$ cat config.mk
export PLATFORM = ihp-sg13g2
export DESIGN_NAME = pwm_multi_gen
export DESIGN_NICKNAME = d
export VERILOG_FILES = /design/src/rtl/pwm_multi_gen.sv
export SDC_FILE = /design/constraint.sdc
export NUM_CORES = 1
export LEC_CHECK = 0
export BUFFER_PORTS_ARGS = -buffer_cell sg13g2_buf_4
export CAP_MARGIN = 20
export CORE_MARGIN = 20
export CORE_UTILIZATION = 70
export CTS_CLUSTER_DIAMETER = 150
export DETAILED_ROUTE_END_ITERATION = 12
export HOLD_SLACK_MARGIN = 0.12
export PLACE_DENSITY = 0.93
export SYNTH_ARGS = -nofsm -noshare
export SYNTH_HDL_FRONTEND = slang
export SYNTH_SLANG_ARGS = --single-unit
$ cat constraint.sdc
create_clock -name clk -period 7.4 [get_ports clk]
set_clock_uncertainty 0.2 [all_clocks]
set_input_delay 0.74 -clock clk [delete_from_list [all_inputs] [get_ports clk]]
set_output_delay 0.74 -clock clk [all_outputs]
set_load 0.02 [all_outputs]
$ cat src/rtl/pwm_multi_gen.sv
// Multi-channel PWM generator: one shared period counter, per-channel comparators,
// double-buffered duties that only take effect on a period boundary.
module pwm_multi_gen #(
    parameter int unsigned CLK_FREQ = 100000000,
    parameter int unsigned PWM_FREQ = 20000,
    parameter int unsigned NUM_CH   = 4,
    parameter int unsigned DUTY_W   = 8,
    parameter int unsigned CENTER   = 0
) (
    input  logic                     clk,
    input  logic                     reset,
    input  logic [NUM_CH*DUTY_W-1:0] duty_in,
    input  logic                     duty_load,
    input  logic                     enable,
    output logic [NUM_CH-1:0]        pwm_out,
    output logic                     period_start,
    output logic                     load_ack
);

    localparam int unsigned M      = CLK_FREQ / PWM_FREQ;
    localparam int unsigned CNT_W  = $clog2(M);
    localparam int unsigned PROD_W = DUTY_W + CNT_W + 1;

    localparam logic [CNT_W-1:0] CNT_MAX = CNT_W'(M - 1);
    localparam logic [CNT_W-1:0] CNT_ONE = CNT_W'(1);

    localparam logic DIR_UP   = 1'b0;
    localparam logic DIR_DOWN = 1'b1;

    logic [CNT_W-1:0]         cnt_q, cnt_d;
    logic                     dir_q, dir_d;
    logic [NUM_CH*DUTY_W-1:0] pend_q, pend_d;
    logic [NUM_CH*DUTY_W-1:0] act_q, act_d;
    logic                     pflag_q, pflag_d;
    logic                     armed_q, armed_d;
    logic [NUM_CH-1:0]        pwm_q, pwm_d;
    logic                     ps_q;
    logic                     ack_q, ack_d;
    logic                     boundary;
    logic [NUM_CH-1:0]        hit;

    // Full-width product so the top duty code still lands strictly below M.
    function automatic logic [PROD_W-1:0] thr_of(input logic [DUTY_W-1:0] duty);
        return (PROD_W'(duty) * PROD_W'(M)) >> DUTY_W;
    endfunction

    always_comb begin
        cnt_d = cnt_q;
        dir_d = dir_q;
        if (CENTER == 0) begin
            cnt_d = (cnt_q == CNT_MAX) ? '0 : cnt_q + CNT_ONE;
        end else if (dir_q == DIR_UP) begin
            if (cnt_q == CNT_MAX) begin
                cnt_d = cnt_q - CNT_ONE;
                // With M == 2 the down ramp is empty; stay counting up.
                dir_d = (M > 2) ? DIR_DOWN : DIR_UP;
            end else begin
                cnt_d = cnt_q + CNT_ONE;
            end
        end else begin
            cnt_d = cnt_q - CNT_ONE;
            if (cnt_q == CNT_ONE) begin
                dir_d = DIR_UP;
            end
        end
    end

    assign boundary = (cnt_d == '0);

    always_comb begin
        act_d   = act_q;
        pend_d  = pend_q;
        pflag_d = pflag_q;
        ack_d   = 1'b0;
        if (duty_load && boundary) begin
            act_d   = duty_in;
            pend_d  = duty_in;
            pflag_d = 1'b0;
            ack_d   = 1'b1;
        end else if (boundary && pflag_q) begin
            act_d   = pend_q;
            pflag_d = 1'b0;
            ack_d   = 1'b1;
        end else if (duty_load) begin
            pend_d  = duty_in;
            pflag_d = 1'b1;
        end
    end

    // Disarm is immediate; arming waits for a boundary so no partial first pulse.
    always_comb begin
        armed_d = armed_q;
        if (!enable) begin
            armed_d = 1'b0;
        end else if (boundary) begin
            armed_d = 1'b1;
        end
    end

    always_comb begin
        hit = '0;
        for (int i = 0; i < int'(NUM_CH); i++) begin
            hit[i] = PROD_W'(cnt_q) < thr_of(act_q[i*DUTY_W +: DUTY_W]);
        end
        pwm_d = armed_q ? hit : '0;
    end

    always_ff @(posedge clk) begin
        if (reset) begin
            cnt_q   <= '0;
            dir_q   <= DIR_UP;
            pend_q  <= '0;
            act_q   <= '0;
            pflag_q <= 1'b0;
            armed_q <= 1'b0;
            pwm_q   <= '0;
            ps_q    <= 1'b0;
            ack_q   <= 1'b0;
        end else begin
            cnt_q   <= cnt_d;
            dir_q   <= dir_d;
            pend_q  <= pend_d;
            act_q   <= act_d;
            pflag_q <= pflag_d;
            armed_q <= armed_d;
            pwm_q   <= pwm_d;
            ps_q    <= boundary;
            ack_q   <= ack_d;
        end
    end

    assign pwm_out      = pwm_q;
    assign period_start = ps_q;
    assign load_ack     = ack_q;

endmodule

# Word-level counts from Yosys, hierarchy flattened
# Cells that the tools add are included.
# word_totals
regBits,85
in_bits,36
output_inout_bits,6
word_cells,38
# classes
addsub,1
multipliers,4
order_cmp,4
eq_ne,2
n_mux,8
n_bitwise,2
n_reduce_logical,9
# ops
operator,n
2-to-1 mux 32 bit,5
multiplier 8 x 10 -> 18 bit (second input constant),4
less-than comparator 13 bit,4
adder 13 x 1 -> 13 bit (second input constant),1
== test 13 bit (second input constant),1
zero test 13 bit,1
2-to-1 mux 13 bit,1
nonzero test 2 bit,2
OR reduction 2 bit,2
OR reduction 3 bit,1
logical AND 1 bit,2
2-to-1 mux 1 bit,2
inequality test 2 bit (second input constant),1
inverter 1 bit,2
AND reduction 2 bit,1

# Depth between registers and ports, before layout
# Gate-level depths: netlist of run 1.
# logic_depth
depth_word,6
depth_mapped,22
depth_no_buf,14

# Worst setup path before layout of run 1
# No wires, ideal clock.
# synth_timing
kind,register -> register
start,register act_q[15]
end,"register pwm_q[1], in the netlist pwm_out[1]"
setup_time_ns,0.133
t_arrival_ns,2.209
t_required_ns,7.067
slack_ns,4.858
path_stages_with_launch,22
path_buffers,7
path_cell_list,dfrbpq_1 -> buf_16 -> nor2b_2 -> buf_8 -> o21ai_1 -> a221oi_1 -> xnor2_1 -> o21ai_1 -> and2_1 -> buf_2 -> a221oi_1 -> buf_2 -> o21ai_1 -> buf_4 -> a22oi_1 -> buf_2 -> mux2_1 -> o21ai_1 -> buf_2 -> or3_1 -> a21o_1 -> nand4_1
# synth_between
elab_chain_len,2
# synth_lines
item,line_no,source
from (decl),33,"logic [NUM_CH*DUTY_W-1:0] act_q, act_d;"
from (signal assigned),123,act_q <= act_d;
multiplier 8 x 10 -> 18 bit,44,return (PROD_W'(duty) * PROD_W'(M)) >> DUTY_W;
less-than comparator 13 bit,103,hit[i] = PROD_W'(cnt_q) < thr_of(act_q[i*DUTY_W +: DUTY_W]);
to (signal assigned),126,pwm_q <= pwm_d;
to (decl),36,"logic [NUM_CH-1:0] pwm_q, pwm_d;"
# No other way between the ends.
# A chain may end at the register's enable or synchronous reset.

# Worst setup path after layout of run 1
# layout_timing
start,register act_q[11]
end,"register pwm_q[1], in the netlist pwm_out[1]"
# The elaborated chain is that of the path after synthesis.

==> results of run 1 <==
==> worst max-delay path: cells and delay by family (launching register included) <==
family                    cells  cell delay (ns)
buffers and inverters         3             0.68
DFF                           1             0.21
muxes                         2             0.43
AOI/OAI and AO/OA             7             1.08
xor gates and xnor gates      1             0.22
and+or+nand+nor               3             0.42
==> state kept, by name (all words and copies together), names as in the netlist <==
name	count
armed_q	1
load_ack	1
period_start	1
cnt_q	13
act_q	32
pflag_q	1
pend_q	32
pwm_out	4
==> metrics by stage <==
| step | hold slack, ns | total power [W] | area [um2] |
|---|---|---|---|
| after floorplan | 0.0811 | 0.000675 | 20500 |
| after CTS | 0.121 | 0.00119 | 21300 |
| after detailed placement | 0.0791 | 0.000696 | 20200 |
| final | 0.119 | 0.00120 | 21300 |
| after global routing | 0.135 | 0.00123 | 21300 |
| after global placement | 0.0701 | 0.000693 | 20200 |
==> Yosys cell counts (44+ instances only) <==
cell type and instances:
sg13g2_a21o_1 44, sg13g2_a21oi_1 132, sg13g2_a22oi_1 57, sg13g2_buf_1 95
sg13g2_buf_2 56, sg13g2_dfrbpq_1 85, sg13g2_inv_1 46, sg13g2_nand2_1 197
sg13g2_nand2b_1 111, sg13g2_nand3_1 66, sg13g2_nor2_1 140, sg13g2_nor2b_1 52
sg13g2_nor3_1 44, sg13g2_o21ai_1 213, sg13g2_xnor2_1 77
==> layout make-up <==
type | count | share of cell area, %
sequential | 85 | 19.6
multi-input combinational | 1370 | 63.0
timing repair buffer | 207 | 9.18
inverter | 56 | 1.53
clock inverter | 11 | 0.281
clock buffer | 17 | 3.52
tie | 85 | 2.90
==> power by group <==
part / internal [W] / switching [W] / total (W)
clock network: 0.000328 / 0.000169 / 0.000498
registers: 0.000634 / 0.00000489 / 0.000639
logic: 0.0000281 / 0.0000370 / 0.0000652
==> layer usage <==
metal	part of all wire (%)	GRT usage [%]
Metal2	45	38.5
Metal5	0.70	0.0245
Metal3	40	20.9
Metal4	15	2.70
==> cells by family (layout without fill, tap and decap cells) <==
| logic type | after synthesis | in the layout | synth area share, % |
|---|---|---|---|
| DFF | 85 | 85 | 21.0 |
| xor gates and xnor gates | 105 | 105 | 7.67 |
| AOI/OAI and AO/OA | 490 | 490 | 24.9 |
| and+or+nand+nor | 750 | 750 | 32.6 |
| buffers and inverters | 248 | 291 | 11.5 |
| other | 1 | 85 | 0.0365 |
| muxes | 25 | 25 | 2.38 |
==> how the worst max path moves through the flow <==
stage	startpoint	to	slack [ns]	depth (start not counted)
after floorplan	act_q[15]	pwm_out[1]	4.86	21
after global placement	act_q[11]	pwm_out[1]	4.41	16
after detailed placement	act_q[11]	pwm_out[1]	4.25	16
after CTS	act_q[11]	pwm_out[1]	4.20	16
after global routing	act_q[11]	pwm_out[1]	3.91	16
final	act_q[11]	pwm_out[1]	4.02	16
==> what timing repair did <==
item,in CTS,in global routing
hold endpoints to repair,17,0
hold buffers,17,0
setup endpoints to repair,0,0
setup buffers,0,0
==> results.txt, run 1 <==
The flow ran to the end, but the final reports show violations. The final reports fail on max-fanout violations. The final max-slew violation count is 0. The initial utilization of the core area, before any placement, comes to 72.8%. At the end of the flow, the number of nets in the layout was 1858.

Across the whole layout, storage elements account for 0.00416 mm2. Setup repair after global routing left no endpoint under its margin. The logs give 3.35 ns for the arrival time of data at the critical path endpoint and 4.25 ns for the post-place setup slack. sg13g2_dfrbpq_1 takes more of the synthesized area than any other cell. The horizontal die dimension works out to 209 um. After detailed routing, the average wire length per cell comes to 26.8 um.

After global routing the overflow that remains totals 0. The post-synthesis sequential element count was 85; the amount of wire on Metal4 after detailed routing was 7360 um. The worst register-to-register path begins at act_q[11].

The time the worst path needs with I/O delays and setup is 3.38 ns, and the detailed-route via count is 13300. TritonCTS built the clock tree. The tools report the clock buffer count from CTS as 17. The area share of the largest cell type after synthesis works out to 21.0%.

In this run the power density over the cells is 56.5 mW/mm2. In this design, the critical path's most frequently occurring cell is sg13g2_buf_1. The netlist uses 40 different library cells. Sequential cells were found to cover 21.0% of the synthesized design area. The tools report the critical path launch point type as a register. The number of cells on the worst reg-to-reg path is 16. The number of optimization iterations in the first detailed-route pass came out at 5. The worst setup path is captured at a register.

Wires add up to 49000 um. The setup path with the least slack is of type reg -> reg. The logs give 42 for the count of pins on the block boundary and 4.02 ns for the slack of the critical path. Fill cells in the final layout number 1092. The post-synthesis to final-layout area growth was 7.11%; the top achievable clock speed was 0.296 GHz.

For this design, the sink count on the clock tree is 85. Detailed placement finished with a half-perimeter wire length of 32400 um. CTS built an H-tree with a depth of 4.

Post-synthesis instance total: 1704. The worst hold path belongs to the class reg -> reg. For this design, the slowest cell found on the critical path is sg13g2_buf_1. The number of antenna violations at the first check in global routing was 0. The largest single stage delay on the critical path is 0.26 ns. The port buffer count works out to 41. The post-route DRC violation count was 0. The global-route wire length before repair came out at 77400 um.

In the layout the commonest cells are sg13g2_o21ai_1 (213), sg13g2_nand2_1 (197), sg13g2_buf_1 (149). At the end of routability-driven placement, the weighted congestion stood at 0.529. For the worst setup slack for register-to-register paths, the log shows 4.02 ns. The startpoint identified for the worst hold timing path is pflag_q. The footprint of the multi-input gates was 0.0134 mm2; the site row count was 43. The die outline area was 0.0435 mm2. The worst path uses 45.7% of the clock period. Walking the worst path, the cells encountered are buf_1 -> buf_1 -> buf_1 -> nor2b_2 -> a21oi_1 -> xnor2_1 -> mux2_1 -> a21o_1 -> a221oi_1 -> o21ai_1 -> a22oi_1 -> mux2_1 -> o21ai_1 -> or3_1 -> a21o_1 -> nand4_1. The clock insertion delay at the later pin of the skew report is 0.30 ns, and the antenna cell count is 0.

Counting tap cells, the placed design contains a total of 1786 instances. The total area inside the core boundary comes to 0.0273 mm2. Sorting the synthesized cells by area gives the leading types as sg13g2_dfrbpq_1 (21%), sg13g2_o21ai_1 (9.7%), sg13g2_nand2_1 (7.2%).

For the number of global-route vias before repair, the log shows 12000. For the combined area of all synthesized cells, the log shows 0.0199 mm2. The instance count along the most critical hold path is 2.

The end of the worst hold path was pflag_q. The run gives 0 as the final number of hold-violating endpoints. The logs give 1831 for the number of cells in the finished layout apart from fillers and 0 ns for the summed negative setup slack over all endpoints. The root buffer cell chosen for the clock tree is sg13g2_buf_8.

The number of maximum-capacitance constraint violations was 0; the clock-pin slew on the worst setup and hold paths was 0.03 ns. The run gives 17 as the largest net degree at the start of global routing. During tapcell insertion the tool placed 0 well taps. The run gives 78.0% as the final core utilization.

The logs give 0 for the final number of setup-violating endpoints and 0.00428 V for the peak ir drop on the vdd network. Measured along the y axis, the die boundary spans 209 um. The most instantiated flip-flop cell in the synthesis netlist is sg13g2_dfrbpq_1.

The number of cells upsized or downsized after cts was 0. Worst reg2reg path endpoint: pwm_out[1]. The clock passes through at most 2 buffers.

The routed design uses 19400 um of Metal3 wire. A synthesized cell averages 11.7 um2. The transition time at the pin with the least slew margin was 0.376 ns; the detailed-route vias per instance was 7.27.

For this block, the initial DRC count from the detailed router was 1440. The worst pin sits at a relative slew slack of 85.0%. The required time at the endpoint of the critical path came out at 7.37 ns. The run gives 15.0% as the total routing usage reported by global routing. After detailed routing, the wire length on Metal2 is 21900 um. The analysis attributes to cell leakage a power of 527 nW. The count of warnings emitted by yosys is 1. The logs give 1 for the max-fanout violation count and 0 for the post-detailed-route count of antenna-violating nets. The maximum fanout count along the critical path came out at 8.

Leaving out fill and tap cells, the most frequent cell in the layout is sg13g2_o21ai_1. The fraction of layout instances using a drive strength above 1 is 4.53%.
Note: power is estimated with default switching activity, not from simulation.
==> inputs of run 2 (changes only) <==
ABC_AREA = 1   (was not set)
CORE_UTILIZATION = 64   (was 70)
PLACE_DENSITY = 0.87   (was 0.93)
clock period = 3.3 ns   (was 7.4 ns; I/O delays follow)
==> results.txt, run 2 <==
During placement, the flow inserted port buffers numbering 41. The run gives 1399 as the post-synthesis instance total. The tree is rooted in a sg13g2_buf_8.

The total routing usage reported by global routing came out at 12.3%. Leaving out fill and tap cells, the most frequent cell in the layout is sg13g2_nand2_1. The number of buffers inserted for hold repair after clock tree synthesis came out at 67. The largest individual stage delay along the critical path comes from the cell sg13g2_buf_1.

After synthesis, flip-flops and latches occupy 25.8% of the total area. The power density over cell area is 145 mW/mm2, and the horizontal die dimension is 199 um. The net count of the finished layout is 1629. Of all cell types, the one taking the most synthesized area is sg13g2_dfrbpq_1.

The tools report the final core utilization as 76.3%. Of the total power, the clock network draws 40.7%. The run gives 4 as the number of H-tree levels. For the number of cells upsized or downsized after cts, the log shows 0. After clock tree synthesis, the clock-pin slew on the worst setup and hold paths is 0.03 ns.

The logs give 1 for the count of warnings emitted by yosys and 0 for the antenna cell count. The leakage component of the power is 506 nW. Of the total power, registers draw 53.0%.

The worst setup path is of the reg -> reg kind. The run gives 1 as the max-fanout violation count. Row generation in the floorplan step produced 41 rows. Grouping stages by cell kind, the critical path spends the most delay in simple AND/OR/NAND/NOR gates. Once the floorplan was initialized, standard cells occupied 65.8% of the core.

The required time at the endpoint of the critical path was 3.28 ns. Summed over all nets, the switching power comes to 0.000462 W. The number of antenna violations at the first check in global routing was 0.

The tools report the final number of setup-violating endpoints as 0. The run gives 2.84 ns as the arrival time of data at the critical path endpoint. The global-route wire length before repair was 57900 um; the number of buffers on the longest clock path was 2.

Entering global routing, the biggest net connects 17 pins. The logs give 9335 for the number of global-route vias before repair and 0.00416 mm2 for the area of all sequential standard cells. The library cells used most frequently in the layout, excluding fill and tap cells, are sg13g2_nand2_1 (243), sg13g2_inv_1 (182), sg13g2_nor2_1 (158). The floorplan step defined a die boundary enclosing 0.0396 mm2. The detailed-route vias per instance was 6.08; the share of power burned in combinational logic was 6.3%. At the pin with the least slew margin, the transition time is 0.267 ns.

The critical path goes through buf_1 -> xnor2_1 -> xnor2_1 -> xnor2_1 -> xnor2_1 -> xnor2_1 -> nand2b_1 -> nor2b_2 -> inv_1 -> nand2b_1 -> nand2_1 -> nor2_1 -> nand2_2 -> nand2_2 -> nand2_2 -> nand2b_2 -> nand2_2 -> nand2_2 -> xor2_1 -> nor2_1 -> nor2b_2 -> nand2_2 -> a21oi_2. For the final number of hold-violating endpoints, the log shows 0. The flow ran to the end, but the final reports show violations. Sorting the synthesized cells by how often they occur yields sg13g2_nand2_1 (243), sg13g2_inv_1 (171), sg13g2_nor2_1 (158). In the final layout, the share of cells above drive strength 1 is 9.55%. The logs give 0 for the residual overflow from global routing and 0 ns for the summed negative setup slack over all endpoints. The run gives 36 as the unique cell type count in the Yosys netlist. Of the available clock period, the critical path in the final layout requires 86.8%. By area the synthesized netlist is led by sg13g2_dfrbpq_1 (26%), sg13g2_nand2_1 (11%), sg13g2_xnor2_1 (10%). STA classifies the critical path endpoint as a register.

The worst path needs 2.86 ns of the cycle, external delays included. The delay of the slowest critical-path stage came out at 0.22 ns. The most common cell in the synthesized netlist is sg13g2_nand2_1. For the footprint of the multi-input gates, the log shows 0.0101 mm2.

The final reports fail on max-fanout violations. Of the total power, the share spent switching nets is 17.0%. The largest registers in the layout are act_q x32, pend_q x32, cnt_q x13. Critical path launch point type: a register. Detailed placement finished with a half-perimeter wire length of 22800 um. Across the run, the number of max-cap violations was 0. For the number of optimization iterations in the first detailed-route pass, the log shows 5. The area share of the largest cell type after synthesis was 25.8%. The class of the tightest hold or removal check is reg -> reg. The post-synthesis to final-layout area growth is 15.9%, and the number of buffers and inverters on the critical path is 2. The maximum fanout count along the critical path is 8, and the post-route DRC violation count is 0. In this run the tightest slew margin relative to its limit is 89.3%.

The final route contains 9733 vias. Height of the die: 199 um. The number of fill cells in the layout was 1024.

TritonCTS built the clock tree. The peak ir drop on the vdd network came out at 0.00300 V. Clock insertion delay at the later pin of the skew report: 0.30 ns. The most instantiated flip-flop cell in the synthesis netlist was sg13g2_dfrbpq_1. The post-detailed-route count of antenna-violating nets came out at 0. In this run the mean area of a mapped cell was 11.5 um2.

The detailed-route wire length per cell works out to 22.7 um. The initial detailed-routing violation count is 634. Setup repair after global routing left no endpoint under its margin. The clock net in this run drives a total of 85 sinks.

For the well tap count, the log shows 0. The internal power of the cells totals 0.00225 W. For the placer's final routability congestion estimate, the log shows 0.512. The cell that appears most often on the critical path is sg13g2_nand2_2. In this run the cell area of the synthesized design comes to 0.0162 mm2.

The region available for standard cell placement spans 0.0245 mm2. Derived from the worst setup path, the maximum achievable clock frequency is 0.349 GHz. Summed over all layers, the routed wires come to 36400 um. In this run the post-CTS setup repair buffer count came out at 0.

Counting the buffers created by CTS gives 17. For the final max-slew violation count, the log shows 0. The run gives 42 as the count of pins on the block boundary.

After synthesis the netlist holds a flip-flop and latch count of 85.
==> run 2: cell count changes in the layout (fill, tap and decap cells not counted), sizes merged, moves of 47 or more <==
cell | before | now
inv | 67 | 196
dlygate4sd3 | 17 | 67
nand2b | 112 | 48
nand2 | 197 | 290
buf | 207 | 101
a22oi | 57 | 10
o21ai | 213 | 140
==> run 2: metal layers <==
layer | share of wire [%] | global-route usage, % | wire, um | vias to the layer above
Metal4 | 10 | 1.82 | 3630 | 2
Metal1 | - | - | - | 4761
Metal5 | 0 | 0 | 0 | -
Metal3 | 42 | 18.2 | 15300 | 571
Metal2 | 48 | 31.0 | 17500 | 4399
==> run 2: final cells by class <==
| type | instances | area share (%) |
|---|---|---|
| multi-input combinational | 1068 | 53.9 |
| sequential | 85 | 22.2 |
| timing repair buffer | 151 | 10.7 |
| inverter | 185 | 5.55 |
| clock buffer | 17 | 4.00 |
| tie | 85 | 3.30 |
| clock inverter | 11 | 0.320 |
==> run 2: worst paths after layout <==
check	start	to	slack, ns	cells past startpoint
max reg2reg	act_q[22]	pwm_out[2]	0.44	23
min reg2reg	cnt_q[2]	cnt_q[2]	0.13	2
max	act_q[22]	pwm_out[2]	0.44	23
min	cnt_q[2]	cnt_q[2]	0.13	2
==> run 2: power by group through the flow <==
stage / clock (W) / sequential, W / combinational [W]
after floorplan: 0 / 0.00144 / 0.0000586
final: 0.00110 / 0.00144 / 0.000171
after detailed placement: 0 / 0.00145 / 0.0000968
after global routing: 0.00115 / 0.00144 / 0.000182
after global placement: 0 / 0.00145 / 0.0000946
after CTS: 0.00110 / 0.00144 / 0.000151
==> run 2: cell families after synthesis <==
group                  Yosys count  share of synthesized area (%)
AND/OR/NAND/NOR                628                           31.8
flip-flops                      85                           25.8
AO/OA/AOI/OAI                  286                           16.8
XOR/XNOR                       154                           13.8
buffers and inverters          245                           11.7
other                            1                         0.0449
==> run 2: worst register-to-register path, stage delays in order, from the launching register on <==
cell and delay, ns:
sg13g2_dfrbpq_1 0.20, sg13g2_buf_1 0.22, sg13g2_xnor2_1 0.22, sg13g2_xnor2_1 0.17, sg13g2_xnor2_1 0.15, sg13g2_xnor2_1 0.17
sg13g2_xnor2_1 0.14, sg13g2_nand2b_1 0.10, sg13g2_nor2b_2 0.12, sg13g2_inv_1 0.06, sg13g2_nand2b_1 0.07, sg13g2_nand2_1 0.13
sg13g2_nor2_1 0.11, sg13g2_nand2_2 0.07, sg13g2_nand2_2 0.05, sg13g2_nand2_2 0.05, sg13g2_nand2b_2 0.05, sg13g2_nand2_2 0.05
sg13g2_nand2_2 0.05, sg13g2_xor2_1 0.13, sg13g2_nor2_1 0.06, sg13g2_nor2b_2 0.06, sg13g2_nand2_2 0.06, sg13g2_a21oi_2 0.05
==> run 2: through the flow <==
step	instance area, um2	hold slack [ns]	power, W	worst slack, ns	instances
finish	18700	0.125	0.00271	0.435	1602
global route	18700	0.135	0.00277	0.188	1602
CTS	18700	0.121	0.00269	0.644	1602
detailed placement	16800	0.0837	0.00154	0.706	1507
global placement	16800	0.0808	0.00154	0.756	1507
floorplan	16800	0.0688	0.00150	1.04	1483
==> inputs of run 3 (changes only) <==
clock period = 2.82 ns   (was 3.3 ns; I/O delays follow)
==> results.txt, run 3 (synthesized netlist as in run 2, its figures left out) <==
The height of the die came out at 199 um. The worst setup path category is reg -> reg. The leakage component of the power was 504 nW; the post-layout instance area was 0.0190 mm2. The design received a total of 0 well taps at floorplan. The checks that failed: max-fanout violations, negative setup slack. Data on the critical path arrives at its endpoint at 2.84 ns.

The min-delay analysis places its worst path in the category reg -> reg. For the required time at the endpoint of the critical path, the log shows 2.80 ns. The placed instances occupy a cell area of 0.0168 mm2. Across the VDD grid, the largest voltage drop is 0.00325 V. The die covers 0.0396 mm2. Port buffering added 41 buffers. The footprint of the multi-input gates came out at 0.0101 mm2. Tracing the worst setup path back leads to its startpoint at act_q[18]. Clock-pin slew was measured on the worst setup and hold paths at 0.03 ns.

In this run the tightest slew margin relative to its limit is 89.2%. For flop-to-flop paths, the worst setup slack is -0.05 ns. The number of global-route vias before repair is 9518, and the number of fill cells in the layout is 958.

Once detail routing completed, the nets flagged for antenna violations numbered 0. The time the worst path needs with I/O delays and setup was 2.87 ns. The post-place setup slack is 0.148 ns. The startpoint identified for the worst hold timing path is pend_q[0].

For the residual overflow from global routing, the log shows 0. The first routing iteration left 1102 violations. The final number of setup-violating endpoints was 1; the number of maximum-capacitance constraint violations was 0.

The initialized floorplan defines 41 standard-cell rows. The fraction of layout instances using a drive strength above 1 came out at 11.1%. Critical path launch point type: a register. Setup repair after global routing could not meet its margin everywhere. The logs give 0 for the final number of hold-violating endpoints and 10500 for the detailed-route via count.

Of all nets on the critical path, the largest fanout is 6. For this design the total switching power over the nets is 0.000568 W. TritonCTS built the clock tree. The tools report the half-perimeter wire length after placement as 23800 um. For the detailed-route wire length, the log shows 42200 um. STA classifies the critical path endpoint as a register. The clock reaches the later pin of the worst-skew pair after 0.30 ns.

The number of optimization iterations in the first detailed-route pass is 5, and the horizontal die dimension is 199 um. For the number of antenna violations at the first check in global routing, the log shows 0. The share of power burned in combinational logic is 6.6%. The run gives 59200 um as the global-route wire length before repair. The commonest non-fill, non-tap cell in the layout was sg13g2_nand2_1. Net switching is 17.7% of the power. In the layout the commonest cells are sg13g2_nand2_1 (237), sg13g2_inv_1 (178), sg13g2_nor2_1 (158). The power density over cell area is 169 mW/mm2. The clock passes through at most 2 buffers.

The cell-internal power was 0.00263 W; the slack of the critical path was -0.0470 ns. The tools report the largest net degree at the start of global routing as 17. The H-tree was split into 4 levels.

The congestion estimate from routability-driven global placement came to 0.520. For the pin with the worst max-slew slack, the measured transition is 0.272 ns. The initial core utilization was 65.8%; the max-fanout violation count was 1. The startpoint identified for the worst register-to-register timing path is act_q[18].

The run gives 0.0245 mm2 as the area of the core region. Of the available clock period, the critical path in the final layout requires 102%. The power share of the clock group was 40.7%; the portion of total power attributed to sequential cells was 52.6%. The tree is rooted in a sg13g2_buf_8. CTS saw 85 sinks. In the final layout, the registers with the most flip-flops are act_q x32, pend_q x32, cnt_q x13. For this run, design rule violations remaining after detail routing come to 0. After detailed routing, the number of vias per cell comes to 6.46.

The count of nets after finishing came out at 1656. The sequential cells in the finished layout cover a total of 0.00418 mm2. The detailed-route wire length per cell came out at 25.9 um.

Antenna cell count: 0. Final max-slew violation count: 0. Count of pins on the block boundary: 42. Relative to the synthesized area, the layout overhead comes to 17.5%. The flow ran to the end, but the final reports show violations. Derived from the worst setup path, the maximum achievable clock frequency is 0.349 GHz. TritonCTS created 17 clock buffers. Global routing used 12.6% of the available tracks.
-- run 3: worst paths after layout --
kind                     end  cells past startpoint
setup / recovery  pwm_out[2]                     23
hold / removal     pend_q[0]                      2
setup reg to reg  pwm_out[2]                     23
hold reg to reg    pend_q[0]                      2
-- run 3: layer usage --
| layer | part of all wire, % | vias up | wire (um) | track usage (%) |
|---|---|---|---|---|
| Metal5 | 0.43 | - | 182 | 0 |
| Metal4 | 15 | 48 | 6490 | 1.36 |
| Metal3 | 39 | 943 | 16400 | 18.4 |
| Metal2 | 45 | 4724 | 19100 | 32.5 |
| Metal1 | - | 4816 | - | - |
-- run 3: what timing repair did --
action / in CTS / in global routing
hold buffers: 67 / 0
setup buffers: 0 / 23
endpoints found under the setup margin: 0 / 34
endpoints found under the hold margin: 67 / 0
gates resized for setup: 0 / 30
-- run 3: cell type report --
type,instances,area share (%)
tie,85,3.25
multi-input combinational,1068,53.3
timing repair buffer,178,11.6
clock buffer,17,3.95
inverter,185,5.53
clock inverter,11,0.315
sequential,85,22.0
-- run 3: through the flow --
step	util [%]	hold slack, ns	power [W]	setup TNS [ns]	cells
floorplan	-	0.0688	0.00176	0	1483
global placement	68.6	0.0807	0.00180	0	1511
detailed placement	68.6	0.0833	0.00181	0	1511
CTS	76.4	0.122	0.00315	0	1606
global route	77.3	0.130	0.00326	-1.18	1629
finish	77.3	0.128	0.00320	-0.0470	1629
-- run 3: critical path, cell delays in order (launching register included) --
cell	delay, ns
sg13g2_dfrbpq_2	0.23
sg13g2_nand2_1	0.14
sg13g2_nand2_2	0.10
sg13g2_xnor2_1	0.17
sg13g2_xor2_1	0.26
sg13g2_xnor2_1	0.21
sg13g2_xnor2_1	0.15
sg13g2_nand2_1	0.12
sg13g2_nand2_2	0.08
sg13g2_nand2_1	0.07
sg13g2_a21oi_1	0.12
sg13g2_nor2_1	0.06
sg13g2_nand2b_1	0.05
sg13g2_nand2_1	0.10
sg13g2_nand2_1	0.06
sg13g2_nand2_1	0.07
sg13g2_xor2_1	0.16
sg13g2_nor2_1	0.06
sg13g2_a21oi_1	0.08
sg13g2_nand2_1	0.07
sg13g2_nand2_1	0.04
sg13g2_nand2_1	0.06
sg13g2_nand2_2	0.04
sg13g2_a21oi_2	0.04
-- run 3: power by group through the flow --
stage / clock network [W] / registers [W] / logic, W
floorplan: 0 / 0.00169 / 0.0000685
global placement: 0 / 0.00169 / 0.000112
detailed placement: 0 / 0.00169 / 0.000115
CTS: 0.00129 / 0.00168 / 0.000179
global route: 0.00135 / 0.00169 / 0.000223
finish: 0.00130 / 0.00169 / 0.000212
